`config.mk`:
```
export PLATFORM = ihp-sg13g2
export DESIGN_NAME = rx_frame_ctrl_flat
export DESIGN_NICKNAME = d
export VERILOG_FILES = /design/src/rtl/rx_frame_ctrl_if.sv /design/src/rtl/rx_frame_ctrl.sv /design/src/flat_wrapper.sv
export SDC_FILE = /design/constraint.sdc
export NUM_CORES = 1
export LEC_CHECK = 0
export BUFFER_PORTS_ARGS = -buffer_cell sg13g2_buf_2
export CORE_MARGIN = 22
export CORE_UTILIZATION = 52
export DETAILED_ROUTE_END_ITERATION = 16
export GPL_ROUTABILITY_DRIVEN = 0
export PLACE_DENSITY_LB_ADDON = 0.3
export SYNTH_ARGS = -nofsm -noshare
export SYNTH_HDL_FRONTEND = slang
export SYNTH_SLANG_ARGS = --single-unit
```
`constraint.sdc`:
```
create_clock -name clk -period 1.3 [get_ports clk]
set_clock_uncertainty 0.05 [all_clocks]
set_input_delay 0.195 -clock clk [delete_from_list [all_inputs] [get_ports clk]]
set_output_delay 0.195 -clock clk [all_outputs]
set_load 0.02 [all_outputs]
```
`src/rtl/rx_frame_ctrl_if.sv`:
```
// Valid/ready output channel of the frame controller.
// The master drives the head frame and the slave returns ready.
interface rx_frame_ctrl_if;
  logic        out_valid;
  logic        out_ready;
  logic        out_kind;
  logic [7:0]  out_op;
  logic [31:0] out_payload;

  modport master (
    output out_valid,
    output out_kind,
    output out_op,
    output out_payload,
    input  out_ready
  );

  modport slave (
    input  out_valid,
    input  out_kind,
    input  out_op,
    input  out_payload,
    output out_ready
  );
endinterface

```
`src/rtl/rx_frame_ctrl.sv`:
```
// Frame controller: detects completed serial frames, drops NOPs, and queues the
// rest in a small FIFO read out over a valid/ready channel. Overruns and NOPs are counted.
module rx_frame_ctrl #(
  parameter int unsigned DEPTH = 4,
  parameter int unsigned CNT_W = 8
) (
  input  logic                       clk,
  input  logic                       rst_n,
  input  logic [39:0]                rx_data,
  input  logic                       rx_flag,
  input  logic                       clear_stats,
  rx_frame_ctrl_if.master            out_if,
  output logic [$clog2(DEPTH):0]     fifo_level,
  output logic [CNT_W-1:0]           overrun_cnt,
  output logic [CNT_W-1:0]           nop_cnt
);

  localparam int unsigned PtrW = $clog2(DEPTH);
  localparam int unsigned LvlW = PtrW + 1;

  logic             flag_q, flag_d;
  logic [PtrW-1:0]  wr_ptr_q, wr_ptr_d;
  logic [PtrW-1:0]  rd_ptr_q, rd_ptr_d;
  logic [LvlW-1:0]  level_q, level_d;
  logic [39:0]      mem_q [DEPTH];
  logic [39:0]      mem_d [DEPTH];
  logic [CNT_W-1:0] ovr_q, ovr_d;
  logic [CNT_W-1:0] nop_q, nop_d;

  logic        frame_ev, is_nop, full, valid, pop, push, ovr_inc, nop_inc;
  logic [39:0] head;

  always_comb begin
    frame_ev = rx_flag & ~flag_q;
    is_nop   = (rx_data[39:32] == 8'h00);
    full     = (level_q == LvlW'(DEPTH));
    valid    = (level_q != '0);
    pop      = valid & out_if.out_ready;
    // A full FIFO still accepts the frame when the head leaves in the same cycle.
    push     = frame_ev & ~is_nop & (~full | pop);
    ovr_inc  = frame_ev & ~is_nop & full & ~pop;
    nop_inc  = frame_ev & is_nop;
  end

  always_comb begin
    flag_d   = rx_flag;
    wr_ptr_d = wr_ptr_q;
    rd_ptr_d = rd_ptr_q;
    level_d  = level_q;
    for (int i = 0; i < DEPTH; i++) begin
      mem_d[i] = mem_q[i];
    end

    if (push) begin
      mem_d[wr_ptr_q] = rx_data;
      wr_ptr_d        = wr_ptr_q + PtrW'(1);
    end
    if (pop) begin
      rd_ptr_d = rd_ptr_q + PtrW'(1);
    end

    case ({push, pop})
      2'b10:   level_d = level_q + LvlW'(1);
      2'b01:   level_d = level_q - LvlW'(1);
      default: level_d = level_q;
    endcase
  end

  // Saturating counters; clear takes priority over a same-cycle increment.
  always_comb begin
    ovr_d = ovr_q;
    nop_d = nop_q;
    if (clear_stats) begin
      ovr_d = '0;
      nop_d = '0;
    end else begin
      if (ovr_inc && (ovr_q != '1)) ovr_d = ovr_q + CNT_W'(1);
      if (nop_inc && (nop_q != '1)) nop_d = nop_q + CNT_W'(1);
    end
  end

  // flag_q resets high so a pulse straddling reset release produces no event.
  always_ff @(posedge clk or negedge rst_n) begin
    if (!rst_n) begin
      flag_q   <= 1'b1;
      wr_ptr_q <= '0;
      rd_ptr_q <= '0;
      level_q  <= '0;
      ovr_q    <= '0;
      nop_q    <= '0;
      for (int i = 0; i < DEPTH; i++) begin
        mem_q[i] <= '0;
      end
    end else begin
      flag_q   <= flag_d;
      wr_ptr_q <= wr_ptr_d;
      rd_ptr_q <= rd_ptr_d;
      level_q  <= level_d;
      ovr_q    <= ovr_d;
      nop_q    <= nop_d;
      for (int i = 0; i < DEPTH; i++) begin
        mem_q[i] <= mem_d[i];
      end
    end
  end

  always_comb begin
    head               = mem_q[rd_ptr_q];
    out_if.out_valid   = valid;
    out_if.out_kind    = head[39];
    out_if.out_op      = head[39:32];
    out_if.out_payload = head[31:0];
    fifo_level         = level_q;
    overrun_cnt        = ovr_q;
    nop_cnt            = nop_q;
  end

endmodule
```
`src/flat_wrapper.sv`:
```
// flat-port wrapper written by rule: the top's interface ports become plain ports
module rx_frame_ctrl_flat 
#(
  parameter int unsigned DEPTH = 4,
  parameter int unsigned CNT_W = 8
)
  (clk, rst_n, rx_data, rx_flag, clear_stats, fifo_level, overrun_cnt, nop_cnt, out_if_out_valid, out_if_out_kind, out_if_out_op, out_if_out_payload, out_if_out_ready);
  rx_frame_ctrl_if out_if_i ();
  input  logic clk;
  input  logic rst_n;
  input  logic [39:0] rx_data;
  input  logic rx_flag;
  input  logic clear_stats;
  output logic [$clog2(DEPTH):0] fifo_level;
  output logic [CNT_W-1:0] overrun_cnt;
  output logic [CNT_W-1:0] nop_cnt;
  output wire logic [$bits(out_if_i.out_valid)-1:0] out_if_out_valid;
  output wire logic [$bits(out_if_i.out_kind)-1:0] out_if_out_kind;
  output wire logic [$bits(out_if_i.out_op)-1:0] out_if_out_op;
  output wire logic [$bits(out_if_i.out_payload)-1:0] out_if_out_payload;
  input wire logic [$bits(out_if_i.out_ready)-1:0] out_if_out_ready;
  assign out_if_out_valid = out_if_i.out_valid;
  assign out_if_out_kind = out_if_i.out_kind;
  assign out_if_out_op = out_if_i.out_op;
  assign out_if_out_payload = out_if_i.out_payload;
  assign out_if_i.out_ready = out_if_out_ready;
  rx_frame_ctrl #(.DEPTH(DEPTH), .CNT_W(CNT_W)) u_core (.clk(clk), .rst_n(rst_n), .rx_data(rx_data), .rx_flag(rx_flag), .clear_stats(clear_stats), .out_if(out_if_i), .fifo_level(fifo_level), .overrun_cnt(overrun_cnt), .nop_cnt(nop_cnt));
endmodule
```
# Word level (Yosys, flattened, before mapping)

Cells that the tools add are included.

Flip-flop bits (word level): 184
Output and inout bits: 61

$add $sub $neg: 6
Magnitude comparators: 3
Equal/unequal tests: 5
Muxes and demuxes: 11
Bitwise gates (word level): 14
Reduce and logical (&&, ||, !) cells: 8

Operators by type and width:

| operator                                                                      | count |
|---|---|
| 160-bit bitwise mux                                                           | 1 |
| 40-bit 2-to-1 mux                                                             | 3 |
| 40-bit binary-select mux with 2-bit select                                    | 1 |
| 40-bit demux with 2-bit select                                                | 1 |
| 8-bit 2-to-1 mux                                                              | 4 |
| 8-bit by 1-bit adder with 8-bit output (second input constant)                | 2 |
| 8-bit inequality test (second input constant)                                 | 2 |
| 8-bit logical NOT                                                             | 1 |
| 1-bit bitwise AND                                                             | 7 |
| 3-bit >= comparator (second input constant)                                   | 2 |
| 2-bit NOT with 3-bit output                                                   | 2 |
| 3-bit case mux with 2 select lines                                            | 1 |
| 2-bit nonzero test                                                            | 3 |
| 2-bit by 1-bit adder with 2-bit output (second input constant)                | 2 |
| 1-bit NOT                                                                     | 4 |
| 3-bit by 1-bit adder with 3-bit output (second input constant)                | 1 |
| 3-bit == test (second input constant)                                         | 1 |
| 1-bit logical AND                                                             | 3 |
| 3-bit by 1-bit less-than comparator with 1-bit output (second input constant) | 1 |
| 3-bit nonzero test                                                            | 1 |
| 3-bit by 1-bit subtractor with 3-bit output (second input constant)           | 1 |
| 2-bit by 1-bit == test with 1-bit output (second input constant)              | 1 |
| 2-bit == test (second input constant)                                         | 1 |
| 1-bit OR                                                                      | 1 |

# Logic depth before layout (Yosys ltp)

Gate-level depths: netlist (run 1).

Word-level depth: 8
Mapped depth: 8
Mapped depth without buffers: 4

# Least setup slack after synthesis (run 1)

No wires, ideal clock.

Kind: reg2reg
Start point: register u_core.level_q[2], in the netlist u_core.fifo_level[2]
End point: register u_core.mem_q[38] in the netlist's numbering
Setup time: 0.123 ns
Arrival: 1.162 ns
Path slack: -0.035 ns
Cell stages (with the launch flop): 9
Buffers on the path: 4
Cells stage by stage: dfrbpq_1 > buf_1 > nand2b_1 > or3_2 > buf_8 > nand4_1 > buf_2 > buf_8 > mux2_2

Longest elaborated chain between the ends: 4
Elaborated cells on any way between the ends: 6
Classes of those cells: 1 x eq/ne; 4 x bitwise; 1 x reduce/logical

RTL lines:

| item                                                       | line                                     | RTL |
|---|---|---|
| start, declared                                            | rx_frame_ctrl.sv:24                      | `logic [LvlW-1:0] level_q, level_d;` |
| start signal, assigned                                     | rx_frame_ctrl.sv:98                      | `level_q <= level_d;` |
| 3-bit nonzero test / 3-bit == test (equally long branches) | rx_frame_ctrl.sv:37, rx_frame_ctrl.sv:36 |  |
| 1-bit bitwise AND / 1-bit NOT (equally long branches)      | rx_frame_ctrl.sv:38, rx_frame_ctrl.sv:40 |  |
| 1-bit OR (*)                                               | rx_frame_ctrl.sv:40                      | `push = frame_ev & ~is_nop & (~full \| pop);` |
| 1-bit bitwise AND (*)                                      | rx_frame_ctrl.sv:40                      |  |
| end signal, assigned by index                              | rx_frame_ctrl.sv:102                     | `mem_q[i] <= mem_d[i];` |
| end, declared                                              | rx_frame_ctrl.sv:25                      | `logic [39:0] mem_q [DEPTH];` |

Mark *: on every way between the ends. The rest lies on a longest branch, timed or not.
A chain may end at the register's enable or synchronous reset.

# Final worst setup path (run 1)

Start point: register u_core.rd_ptr_q[0]
End point: output out_if_out_payload[6]

Longest elaborated chain between the ends: 4

RTL lines:

| item                                                 | line                 | RTL |
|---|---|---|
| start, declared                                      | rx_frame_ctrl.sv:23  | `logic [PtrW-1:0] rd_ptr_q, rd_ptr_d;` |
| start signal, assigned                               | rx_frame_ctrl.sv:97  | `rd_ptr_q <= rd_ptr_d;` |
| 2-bit NOT with 3-bit output (implied by the code)    | rx_frame_ctrl.sv:108 | `head = mem_q[rd_ptr_q];` |
| 40-bit binary-select mux with 2-bit select           | rx_frame_ctrl.sv:108 |  |
| 40-bit 2-to-1 mux (implied by the code) (2 in a row) | rx_frame_ctrl.sv:108 |  |
| end, declared                                        | flat_wrapper.sv:20   | `output wire logic [$bits(out_if_i.out_payload)-1:0] out_if_out_payload;` |

Every way passes these cells. The select of a mux whose other input is x is not followed.

==> results.md, run 1 <==
- Clk sinks: 184
- Clk slew on worst S/H paths: 0.03 ns
- Die Height: 218 um
- Die area: 47300 sq um
- Most common cell after layout, fill and taps aside: dfrbpq_1
- Worst slack, placed: -0.174 ns
- CP required: 1.05 ns
- NumNets Final: 883
- Initial Util: 0.532
- Main area contributors after synthesis: dfrbpq_1 58%, mux2_1 19%, mux4_1 9.7%
- Port bufs: 105
- DRT iter0 DRCs: 263
- Slew headroom: 0.905
- Number of synthesis warnings: 1
- Max_cap viols: 0
- Root Buffer: buf_8
- Fin. Hold Viols: 0
- Fmax: 716 MHz
- Layout Area Growth over Synthesis: 27.1%
- Worst reg2reg path startpoint: u_core.fifo_level[0]$_DFFE_PN0P_
- CTS tree: built
- Wire per inst: 33.4 um
- Slowest stage delay, CP: 0.24 ns
- Clk buf depth: 3
- Reg2reg setup slack: 0.08 ns
- Largest net degree at the start of global routing: 17
- Row cnt: 45
- Max-fanout violation count: 1
- Min-delay src: clear_stats
- Synthesized Nets: 610
- Wl on Metal2: 15.2 mm
- Setup Crit Path Kind: flop to output pin
- Worst reg2reg endpoint: u_core.mem_q[70]$_DFFE_PN0P_
- FF+latch area: 9020 sq um
- Synth unique cells: 33
- Cell taking the most area after synthesis: dfrbpq_1
- CP most frequent cell: buf_8
- Die X: 218 um
- FILL cells: 1206
- Cell Chain, Critical Path: buf_8 -> buf_8 -> mux4_1 -> buf_2
- CP max FO: 7
- P_leak: 0.803 uW
- Startpoint types: flop
- Crit. End Element: output pin
- Initial antenna violation count: 0
- Worst path buffer plus inverter count: 3
- Worst-Margin Slew: 0.238 ns
- Hold endpoint: u_core.nop_cnt[5]$_DFFE_PN0P_
- Overall Power: 24900 uW
- Core Area: 29500 sq um
- CP Data Arrival Time: 1.15 ns
- Final period util: 1.08
- Setup TNS: -1.86 ns
- Depth of the worst hold-timing path: 3
- Critical path's top delay family: buffers and inverters
- Drt pass-1 iters: 4
- DRC violations left: 0
- Seq/Total Area, Yosys: 0.575
- Final WL: 28.2 mm
- Vias in the first global route: 6223
- Layout cell share with drive strength beyond 1: 0.290
- Peak supply drop: 21400 uV
- FF-to-FF path depth: 7
- H-Tree Level Count: 5
- Total GRT Usage: 0.0796
- HP Class: input port to flop
- Mapped Cells: 565
- Antenna-violating nets left: 0
- RSZ-0062 raised after global routing: yes
- Most frequent cells in the layout: 180 x dfrbpq_1, 168 x mux2_1, 119 x buf_2
- Hold WS: 0.0636 ns
- Vias/cell: 6.48
- Status: finished, violations left
- Failing checks: max-fanout violations, negative setup slack
- Worst path slowest cell: mux4_1
- Post-synthesis cell area: 15700 sq um
- Hpwl dp: 20.8 mm
- Tap cells: 0
- Remaining global-route overflow: 0
- Metal4 Routed Length: 365 um
- Multi-input gate area in the final layout: 5740 sq um
- Diodes inserted: 0
- Vias: 5476
- Seq cells post-synth: 184
- Final setup viols: 38
- Mean post-synth cell area: 27.7 sq um
- Setup ws final: -0.0976 ns
- I/O pin cnt: 106
- Metal3 wire len: 12.7 mm
- Num CTS Buffers: 49
- Clock Latency Late Sink: 0.37 ns
- First-pass GRT wire length: 43.9 mm
- Share of the synthesized area in the top cell type: 0.575
- Power Density: 1250 nW/um^2
- Fin crit period: 1.40 ns
- Slew Viols, Final: 0
final cells by class:
class	count	area share
clock buffer	50	0.0759
clock inverter	8	0.00219
inverter	15	0.00410
multi-input combinational	322	0.288
sequential	184	0.453
timing repair buffer	266	0.176
report_power, final:
part | total (uW) | switching [uW] | internal (uW)
sequential | 12100 | 897 | 11200
clock | 5420 | 1740 | 3680
combinational | 7460 | 2880 | 4590
total | 24900 | 5520 | 19400
kinds of logic (layout without fill, tap and decap cells):
group / count (synthesis) / count (layout) / synth area share
xor+xnor: 4 / 4 / 0.00371
flops: 184 / 184 / 0.575
buf+inv: 59 / 339 / 0.0583
compound gates: 17 / 17 / 0.0119
simple gates: 91 / 91 / 0.0564
mux: 210 / 210 / 0.294
synth_stat cells (all sizes together):
| cell type | n |
|---|---|
| nand3b | 2 |
| nand4 | 14 |
| nor2b | 5 |
| nand3 | 9 |
| and2 | 6 |
| nor4 | 7 |
| a21oi | 8 |
| a22oi | 1 |
| nor3 | 11 |
| inv | 15 |
| nand2b | 2 |
| or3 | 2 |
| o21ai | 3 |
| nor2 | 22 |
| mux4 | 40 |
| dfrbpq | 184 |
| nand2 | 7 |
| mux2 | 170 |
| xnor2 | 4 |
| a221oi | 4 |
| buf | 44 |
| and4 | 2 |
| a21o | 1 |
| and3 | 2 |
sequential cells by signal, summed over array words and instances (netlist names):
name and flops:
u_core.flag_q 1, u_core.wr_ptr_q 2, u_core.overrun_cnt 8, u_core.fifo_level 3
u_core.mem_q 160, u_core.nop_cnt 8, u_core.rd_ptr_q 2
layer usage:
metal	part of all wire	global-route usage
Metal5	0	0
Metal4	0.013	0.000465
Metal3	0.45	0.130
Metal2	0.54	0.195
worst register-to-register path: cells and delay by family (launching register included):
kind / cells / stage delay (ns)
buffers and inverters: 3 / 0.32
multiplexers: 1 / 0.16
flip-flops: 1 / 0.19
AND/OR/NAND/NOR: 3 / 0.39
worst max-delay path by stage:
| stage | from | to | slack, ns | depth (start not counted) |
|---|---|---|---|---|
| final | u_core.rd_ptr_q[0]$_DFFE_PN0P_ | out_if_out_payload[6] | -0.1 | 4 |
| after global routing | u_core.rd_ptr_q[0]$_DFFE_PN0P_ | out_if_out_payload[6] | -0.16 | 4 |
| after CTS | u_core.rd_ptr_q[0]$_DFFE_PN0P_ | out_if_out_payload[7] | -0.12 | 4 |
| after detailed placement | rx_data[38] | u_core.mem_q[13]$_DFFE_PN0P_ | -0.17 | 8 |
| after global placement | rx_data[38] | u_core.mem_q[155]$_DFFE_PN0P_ | -0.17 | 8 |
| after floorplan | u_core.rd_ptr_q[0]$_DFFE_PN0P_ | out_if_out_payload[10] | 0.02 | 3 |
repair_timing:
item | in CTS | in global routing
resized for setup | 19 | 9
endpoints found under the setup margin | 42 | 161
pin swaps | 0 | 7
endpoints found under the hold margin | 124 | 0
hold buffers | 33 | 0
setup buffers | 2 | 15
stage by stage:
step	util	area (sq um)	std cells
final	0.676	19900	845
after global routing	0.676	19900	845
after CTS	0.667	19700	830
after detailed placement	0.590	17400	737
after global placement	0.590	17400	737
after floorplan	-	15700	565
No activity file was read; power rests on OpenSTA's default activity.
==> inputs of run 2 (changes only) <==
--- a/config.mk
+++ b/config.mk
@@ -8,9 +8,10 @@
 export BUFFER_PORTS_ARGS = -buffer_cell sg13g2_buf_2
 export CORE_MARGIN = 22
 export CORE_UTILIZATION = 52
+export CTS_CLUSTER_DIAMETER = 60
 export DETAILED_ROUTE_END_ITERATION = 16
 export GPL_ROUTABILITY_DRIVEN = 0
-export PLACE_DENSITY_LB_ADDON = 0.3
+export PLACE_DENSITY = 0.82
 export SYNTH_ARGS = -nofsm -noshare
 export SYNTH_HDL_FRONTEND = slang
 export SYNTH_SLANG_ARGS = --single-unit
==> run 2 against run 1 <==
  * The flow still finishes with violations (max-fanout violations, negative setup slack)
  * Worst hold slack better by 0.021 ns
  * Setup slack gained 0.0094 ns
  * Fmax rose by 0.67%
  * Sequential share of layout area is 0.82 points higher
  * Count of clock-buffer cells in the layout up 1
  * Via count increased by 2.7%
  * Largest power group unchanged
==> results.md, run 2 (synthesis results as in run 1) <==
- Wire per inst: 34.7 um (was 33.4 um)
- Worst path buffer plus inverter count: 4 (was 3)
- Layout cell share with drive strength beyond 1: 0.274 (was 0.290)
- I/O pin cnt: 106 (unchanged)
- Setup TNS: -1.84 ns (was -1.86 ns)
- Worst reg2reg path startpoint: u_core.fifo_level[0]$_DFFE_PN0P_ (unchanged)
- DRT iter0 DRCs: 263 (unchanged)
- Root Buffer: buf_8 (unchanged)
- Total GRT Usage: 0.0829 (was 0.0796)
- H-Tree Level Count: 5 (unchanged)
- Min-delay src: out_if_out_ready (was clear_stats)
- Worst setup startpoint: u_core.rd_ptr_q[0]$_DFFE_PN0P_ (unchanged)
- Multi-input gate area in the final layout: 5740 sq um (about the same)
- Vias/cell: 6.65 (was 6.48)
- Die X: 218 um (unchanged)
- Status: finished, violations left (unchanged)
- HP Class: input port to flop (unchanged)
- Core Area: 29500 sq um (unchanged)
- Initial antenna violation count: 0 (unchanged)
- Fin util: 0.664 (was 0.676)
- Failing checks: max-fanout violations, negative setup slack (unchanged)
- Final WL: 29.3 mm (was 28.2 mm)
- Clk slew on worst S/H paths: 0.03 ns (about the same)
- Flop pwr share: 0.487 (was 0.483)
- Die Height: 218 um (unchanged)
- Num CTS Buffers: 49 (unchanged)
- Combinational share of power: 0.294 (was 0.299)
- Setup ws final: -0.0883 ns (was -0.0976 ns)
- FF+latch area: 9020 sq um (unchanged)
- Crit. End Element: output pin (unchanged)
- Initial Util: 0.532 (unchanged)
- Port bufs: 105 (unchanged)
- Worst path slowest cell: mux4_1 (unchanged)
- Vias in the first global route: 6134 (was 6223)
- Fin crit period: 1.39 ns (was 1.40 ns)
- Fin. Hold Viols: 0 (unchanged)
- Clock Latency Late Sink: 0.37 ns (about the same)
- CTS tree: built (unchanged)
- Design Area, Final: 19600 sq um (was 19900 sq um)
- Final period util: 1.07 (was 1.08)
- CP required: 1.05 ns (about the same)
- Clk sinks: 184 (unchanged)
- Antenna-violating nets left: 0 (unchanged)
- Worst-Margin Slew: 0.245 ns (was 0.238 ns)
- Vias: 5622 (was 5476)
- Most frequent cells in the layout: 180 x dfrbpq_1, 168 x mux2_1, 121 x buf_2 (was 180 x dfrbpq_1, 168 x mux2_1, 119 x buf_2)
- Clk buf depth: 3 (unchanged)
- Die area: 47300 sq um (unchanged)
- CP Data Arrival Time: 1.14 ns (was 1.15 ns)
- CP max FO: 6 (was 7)
- NumNets Final: 883 (unchanged)
- Final setup viols: 36 (was 38)
- Clock power frac: 0.219 (was 0.217)
- Post-Place Cell Area: 17000 sq um (was 17400 sq um)
- Max reg flops: 160 (unchanged)
- Power Density: 1270 nW/um^2 (was 1250 nW/um^2)
- Startpoint types: flop (unchanged)
- DRC violations left: 0 (unchanged)
- Most common cell after layout, fill and taps aside: dfrbpq_1 (unchanged)
- Diodes inserted: 0 (unchanged)
- Row cnt: 45 (unchanged)
- Most flops, register: u_core.mem_q (unchanged)
- Layout Area Growth over Synthesis: 24.9% (was 27.1%)
- Switch Pwr: 5580 uW (was 5520 uW)
- Slew headroom: 0.902 (was 0.905)
- Remaining global-route overflow: 0 (unchanged)
- Overall Power: 24900 uW (about the same)
- Drt pass-1 iters: 4 (unchanged)
- Slowest stage delay, CP: 0.23 ns (was 0.24 ns)
- P_leak: 0.812 uW (was 0.803 uW)
- Largest net degree at the start of global routing: 17 (unchanged)
- Peak supply drop: 12700 uV (was 21400 uV)
- Critical path's top delay family: buffers and inverters (unchanged)
- RSZ-0062 raised after global routing: yes (unchanged)
- Cell Chain, Critical Path: buf_8 -> buf_16 -> buf_16 -> mux4_1 -> buf_8 (was buf_8 -> buf_8 -> mux4_1 -> buf_2)
- Hpwl dp: 21.3 mm (was 20.8 mm)
- Worst slack, placed: -0.102 ns (was -0.174 ns)
- Slew Viols, Final: 0 (unchanged)
- FILL cells: 1242 (was 1206)
- Max_cap viols: 0 (unchanged)
- Sw Ratio: 0.225 (was 0.221)
- Setup Crit Path Kind: flop to output pin (unchanged)
- Fmax: 720 MHz (was 716 MHz)
- First-pass GRT wire length: 45.5 mm (was 43.9 mm)
- Tap cells: 0 (unchanged)
- Max-fanout violation count: 1 (unchanged)
- Internal power: 19300 uW (was 19400 uW)
[run 2: cell count changes in the layout (fill, tap and decap cells not counted), sizes merged]
cell         delta
dlygate4sd3     +1
[run 2: repair_timing]
| action | 4_1_cts | 5_1_grt |
|---|---|---|
| hold buffers | 34 | 0 |
| pin swaps | 2 | 5 |
| setup buffers | 6 | 10 |
| setup endpoints to repair | 50 | 132 |
| resized for setup | 27 | 10 |
| hold endpoints to repair | 123 | 0 |
[run 2: layout make-up]
cell class,count,area share
Clock inverter,8,0.00223
Sequential cell,184,0.461
Inverter,15,0.00417
Clock buffer,51,0.0776
Timing Repair Buffer,266,0.161
Multi-Input combinational cell,322,0.294
[run 2: metrics by stage]
stage          cells  hold WS (ns)
2_1_floorplan    565         0.196
3_3_place_gp     737         0.255
3_5_place_dp     737         0.259
4_1_cts          836        0.0618
5_1_grt          846        0.0692
6_report         846        0.0843
[run 2: per-layer routing]
layer	GRT usage	wire length, um	vias to the layer above	part of all wire
Metal1	-	-	2843	-
Metal2	0.219	16800	2694	0.57
Metal3	0.123	12200	81	0.41
Metal4	0.000651	306	4	0.010
Metal5	0	11	-	0.00037
[run 2: final timing paths]
kind	end	slack (ns)	cells past startpoint
worst max-delay path	out_if_out_op[4]	-0.09	5
worst min-delay path	u_core.fifo_level[2]$_DFFE_PN0P_	0.08	4
worst max register to register	u_core.mem_q[15]$_DFFE_PN0P_	0.07	6
worst min register to register	u_core.nop_cnt[3]$_DFFE_PN0P_	0.26	2
max in group asynchronous	u_core.mem_q[131]$_DFFE_PN0P_	0.64	3
min in group asynchronous	u_core.mem_q[28]$_DFFE_PN0P_	0.21	2
[run 2: power groups by stage]
stage / sequential (uW) / combinational [uW] / clock (uW)
after detailed placement: 12100 / 6740 / 0
after CTS: 12100 / 7260 / 5490
after global routing: 12300 / 7780 / 5740
final: 12100 / 7310 / 5450
after floorplan: 11800 / 4860 / 0
after global placement: 12000 / 6620 / 0
[run 2: worst register-to-register path: stages (launching register included)]
cell      delay (ns)
dfrbpq_2        0.19
nand2b_1        0.09
or3_2           0.23
nand4_1         0.09
buf_4           0.13
buf_4           0.14
mux2_1          0.18
==> inputs of run 3 (changes only) <==
--- a/config.mk
+++ b/config.mk
@@ -7,11 +7,12 @@
 export LEC_CHECK = 0
 export BUFFER_PORTS_ARGS = -buffer_cell sg13g2_buf_2
 export CORE_MARGIN = 22
-export CORE_UTILIZATION = 52
+export CORE_UTILIZATION = 55
 export CTS_CLUSTER_DIAMETER = 60
 export DETAILED_ROUTE_END_ITERATION = 16
 export GPL_ROUTABILITY_DRIVEN = 0
 export PLACE_DENSITY = 0.82
+export RECOVER_POWER = 50
 export SYNTH_ARGS = -nofsm -noshare
 export SYNTH_HDL_FRONTEND = slang
 export SYNTH_SLANG_ARGS = --single-unit
==> constraint.sdc (replaced) <==
create_clock -name clk -period 1.7 [get_ports clk]
set_clock_uncertainty 0.05 [all_clocks]
set_input_delay 0.255 -clock clk [delete_from_list [all_inputs] [get_ports clk]]
set_output_delay 0.255 -clock clk [all_outputs]
set_load 0.02 [all_outputs]
==> run 3 against run 2 <==
  * The run ends with max-fanout violations unresolved
  * Setup slack better by 0.19 ns
  * Wire length shrank 6.4%
  * Cell count is 9.2% lower
  * Register-to-register slack improved by 0.10 ns
  * Die area down 4.4%
  * First-iteration DRC count is 21% higher
  * Sequential share of layout area grew 3.7 points
  * Sequential power fell by 24%
  * Cell area decreased by 7.5%
  * Critical path type unchanged
  * Highest routed layer is now Metal4
==> results.md, run 3 (synthesis results as in run 1) <==
- Max_cap viols: 0 (unchanged)
- Metal4 Usage GRT: 0 (was 0.000651)
- Worst reg2reg path startpoint: u_core.fifo_level[2]$_DFFE_PN0P_ (was u_core.fifo_level[0]$_DFFE_PN0P_)
- Hold endpoint: u_core.mem_q[123]$_DFFE_PN0P_ (was u_core.fifo_level[2]$_DFFE_PN0P_)
- Global Route Metal2 Usage: 0.215 (was 0.219)
- Status: finished, violations left (unchanged)
- First-pass GRT wire length: 42.7 mm (was 45.5 mm)
- Port bufs: 105 (unchanged)
- Diodes inserted: 0 (unchanged)
- Fmax: 626 MHz
- CP Data Arrival Time: 1.29 ns (was 1.14 ns)
- Root Buffer: buf_8 (unchanged)
- Die area: 45300 sq um (was 47300 sq um)
- DRT iter0 DRCs: 318 (was 263)
- Largest net degree at the start of global routing: 17 (unchanged)
- Post-CTS setup buffer count: 0 (was 6)
- Crit. End Element: output pin (unchanged)
- Layout cell share with drive strength beyond 1: 0.223 (was 0.274)
- Reg2reg setup slack: 0.17 ns (was 0.07 ns)
- CP max FO: 8 (was 6)
- Depth of the worst hold-timing path: 2 (was 4)
- Most common cell after layout, fill and taps aside: dfrbpq_1 (unchanged)
- Worst setup startpoint: u_core.rd_ptr_q[0]$_DFFE_PN0P_ (unchanged)
- Max-fanout violation count: 1 (unchanged)
- Peak supply drop: 10700 uV (was 12700 uV)
- CTS tree: built (unchanged)
- Die X: 213 um (was 218 um)
- Failing checks: max-fanout violations (was max-fanout violations, negative setup slack)
- Setup Crit Path Kind: flop to output pin (unchanged)
- H-Tree Level Count: 5 (unchanged)
- Most frequent cells in the layout: 183 x dfrbpq_1, 168 x mux2_1, 99 x buf_2 (was 180 x dfrbpq_1, 168 x mux2_1, 121 x buf_2)
- Layout Area Growth over Synthesis: 15.5% (was 24.9%)
- I/O pin cnt: 106 (unchanged)
- Clock Latency Late Sink: 0.37 ns (about the same)
- Vias/cell: 6.85 (was 6.65)
- Num CTS Buffers: 49 (unchanged)
- Core Area: 28000 sq um (was 29500 sq um)
- Drt pass-1 iters: 4 (unchanged)
- Fin util: 0.646 (was 0.664)
- RSZ-0062 raised after global routing: no (was yes)
- Worst-Margin Slew: 0.322 ns (was 0.245 ns)
- NumNets Final: 807 (was 883)
- Slew headroom: 0.872 (was 0.902)
- Final setup viols: 0 (was 36)
- Most flops, register: u_core.mem_q (unchanged)
- Fin crit period: 1.60 ns
- Vias in the first global route: 5896 (was 6134)
- Max reg flops: 160 (unchanged)
- Startpoint types: flop (unchanged)
- Die Height: 213 um (was 218 um)
- Most used routing layer in global routing: Metal2 (unchanged)
- Tap cells: 0 (unchanged)
- Row cnt: 44 (was 45)
- Min-delay src: rx_data[3] (was out_if_out_ready)
- Final WL: 27.5 mm (was 29.3 mm)
- CP required: 1.39 ns (was 1.05 ns)
- Metal3 Track Usage GR: 0.126 (was 0.123)
- Final period util: 0.940
- Initial antenna violation count: 0 (unchanged)
- Vias: 5260 (was 5622)
- Clk sinks: 184 (unchanged)
- Clk buf depth: 3 (unchanged)
- Initial Util: 0.559 (was 0.532)
- Power Density: 1020 nW/um^2 (was 1270 nW/um^2)
- FILL cells: 1207 (was 1242)
- P_leak: 0.781 uW (was 0.812 uW)
- DRC violations left: 0 (unchanged)
- Clk slew on worst S/H paths: 0.03 ns (about the same)
- HP Class: input port to flop (unchanged)
- Setup TNS: 0 ns (was -1.84 ns)
- Hpwl dp: 20.1 mm (was 21.3 mm)
- Remaining global-route overflow: 0 (unchanged)
- Worst reg2reg endpoint: u_core.mem_q[158]$_DFFE_PN0P_ (was u_core.mem_q[15]$_DFFE_PN0P_)
- Antenna-violating nets left: 0 (unchanged)
- Slew Viols, Final: 0 (unchanged)
- Fin. Hold Viols: 0 (unchanged)
- FF-to-FF path depth: 6 (unchanged)
- Total GRT Usage: 0.0826 (was 0.0829)
- Wire per inst: 35.8 um (was 34.7 um)
run 3: what timing repair did:
item                                    CTS  global route
hold buffers                              2             0
endpoints found under the setup margin   12            14
cloned                                    0             0
hold endpoints to repair                  2             0
resized for setup                         5             1
run 3: report_power, final:
| group | switching (uW) | internal, uW |
|---|---|---|
| Clock | 1350 | 2810 |
| Combinational | 2110 | 2890 |
| Sequential | 707 | 8530 |
| Total | 4170 | 14200 |
run 3: worst max-delay path, cell delays in order (launching register included):
cell      delay [ns]
dfrbpq_2        0.25
buf_4           0.18
buf_8           0.13
mux4_1          0.25
buf_2           0.11
run 3: how the worst max path moves through the flow:
stage	slack [ns]	to	cells after the start
finish	0.10	out_if_out_payload[22]	4
global route	0.02	out_if_out_payload[22]	4
CTS	0.003	out_if_out_payload[22]	4
detailed placement	0.13	u_core.mem_q[158]$_DFFE_PN0P_	7
global placement	0.14	u_core.mem_q[158]$_DFFE_PN0P_	7
floorplan	0.36	out_if_out_payload[10]	3
run 3: metal layers:
metal   wire (um)  up-vias
Metal1          -     2678
Metal2      15100     2513
Metal3      11900       69
Metal4        458        0
Metal5          0        -
run 3: cell type report:
cell class | instances | area [sq um] | area share
flip-flops and latches | 184 | 9020 | 0.498
multi-input cells | 322 | 5730 | 0.317
repair buffers | 190 | 1710 | 0.0948
clock buffers | 49 | 1500 | 0.0831
inverters | 15 | 81.6 | 0.00451
clock inverters | 8 | 43.5 | 0.00241
run 3: through the flow:
| stage | instances | instance area [sq um] | power [uW] | hold WS, ns | setup slack [ns] |
|---|---|---|---|---|---|
| after floorplan | 565 | 15700 | 12700 | 0.249 | 0.364 |
| after global placement | 709 | 16600 | 14100 | 0.236 | 0.137 |
| after detailed placement | 709 | 16600 | 14300 | 0.239 | 0.127 |
| after CTS | 768 | 18200 | 18500 | 0.0186 | 0.00328 |
| after global routing | 768 | 18100 | 19100 | 0.0156 | 0.0191 |
| final | 768 | 18100 | 18400 | 0.0460 | 0.102 |
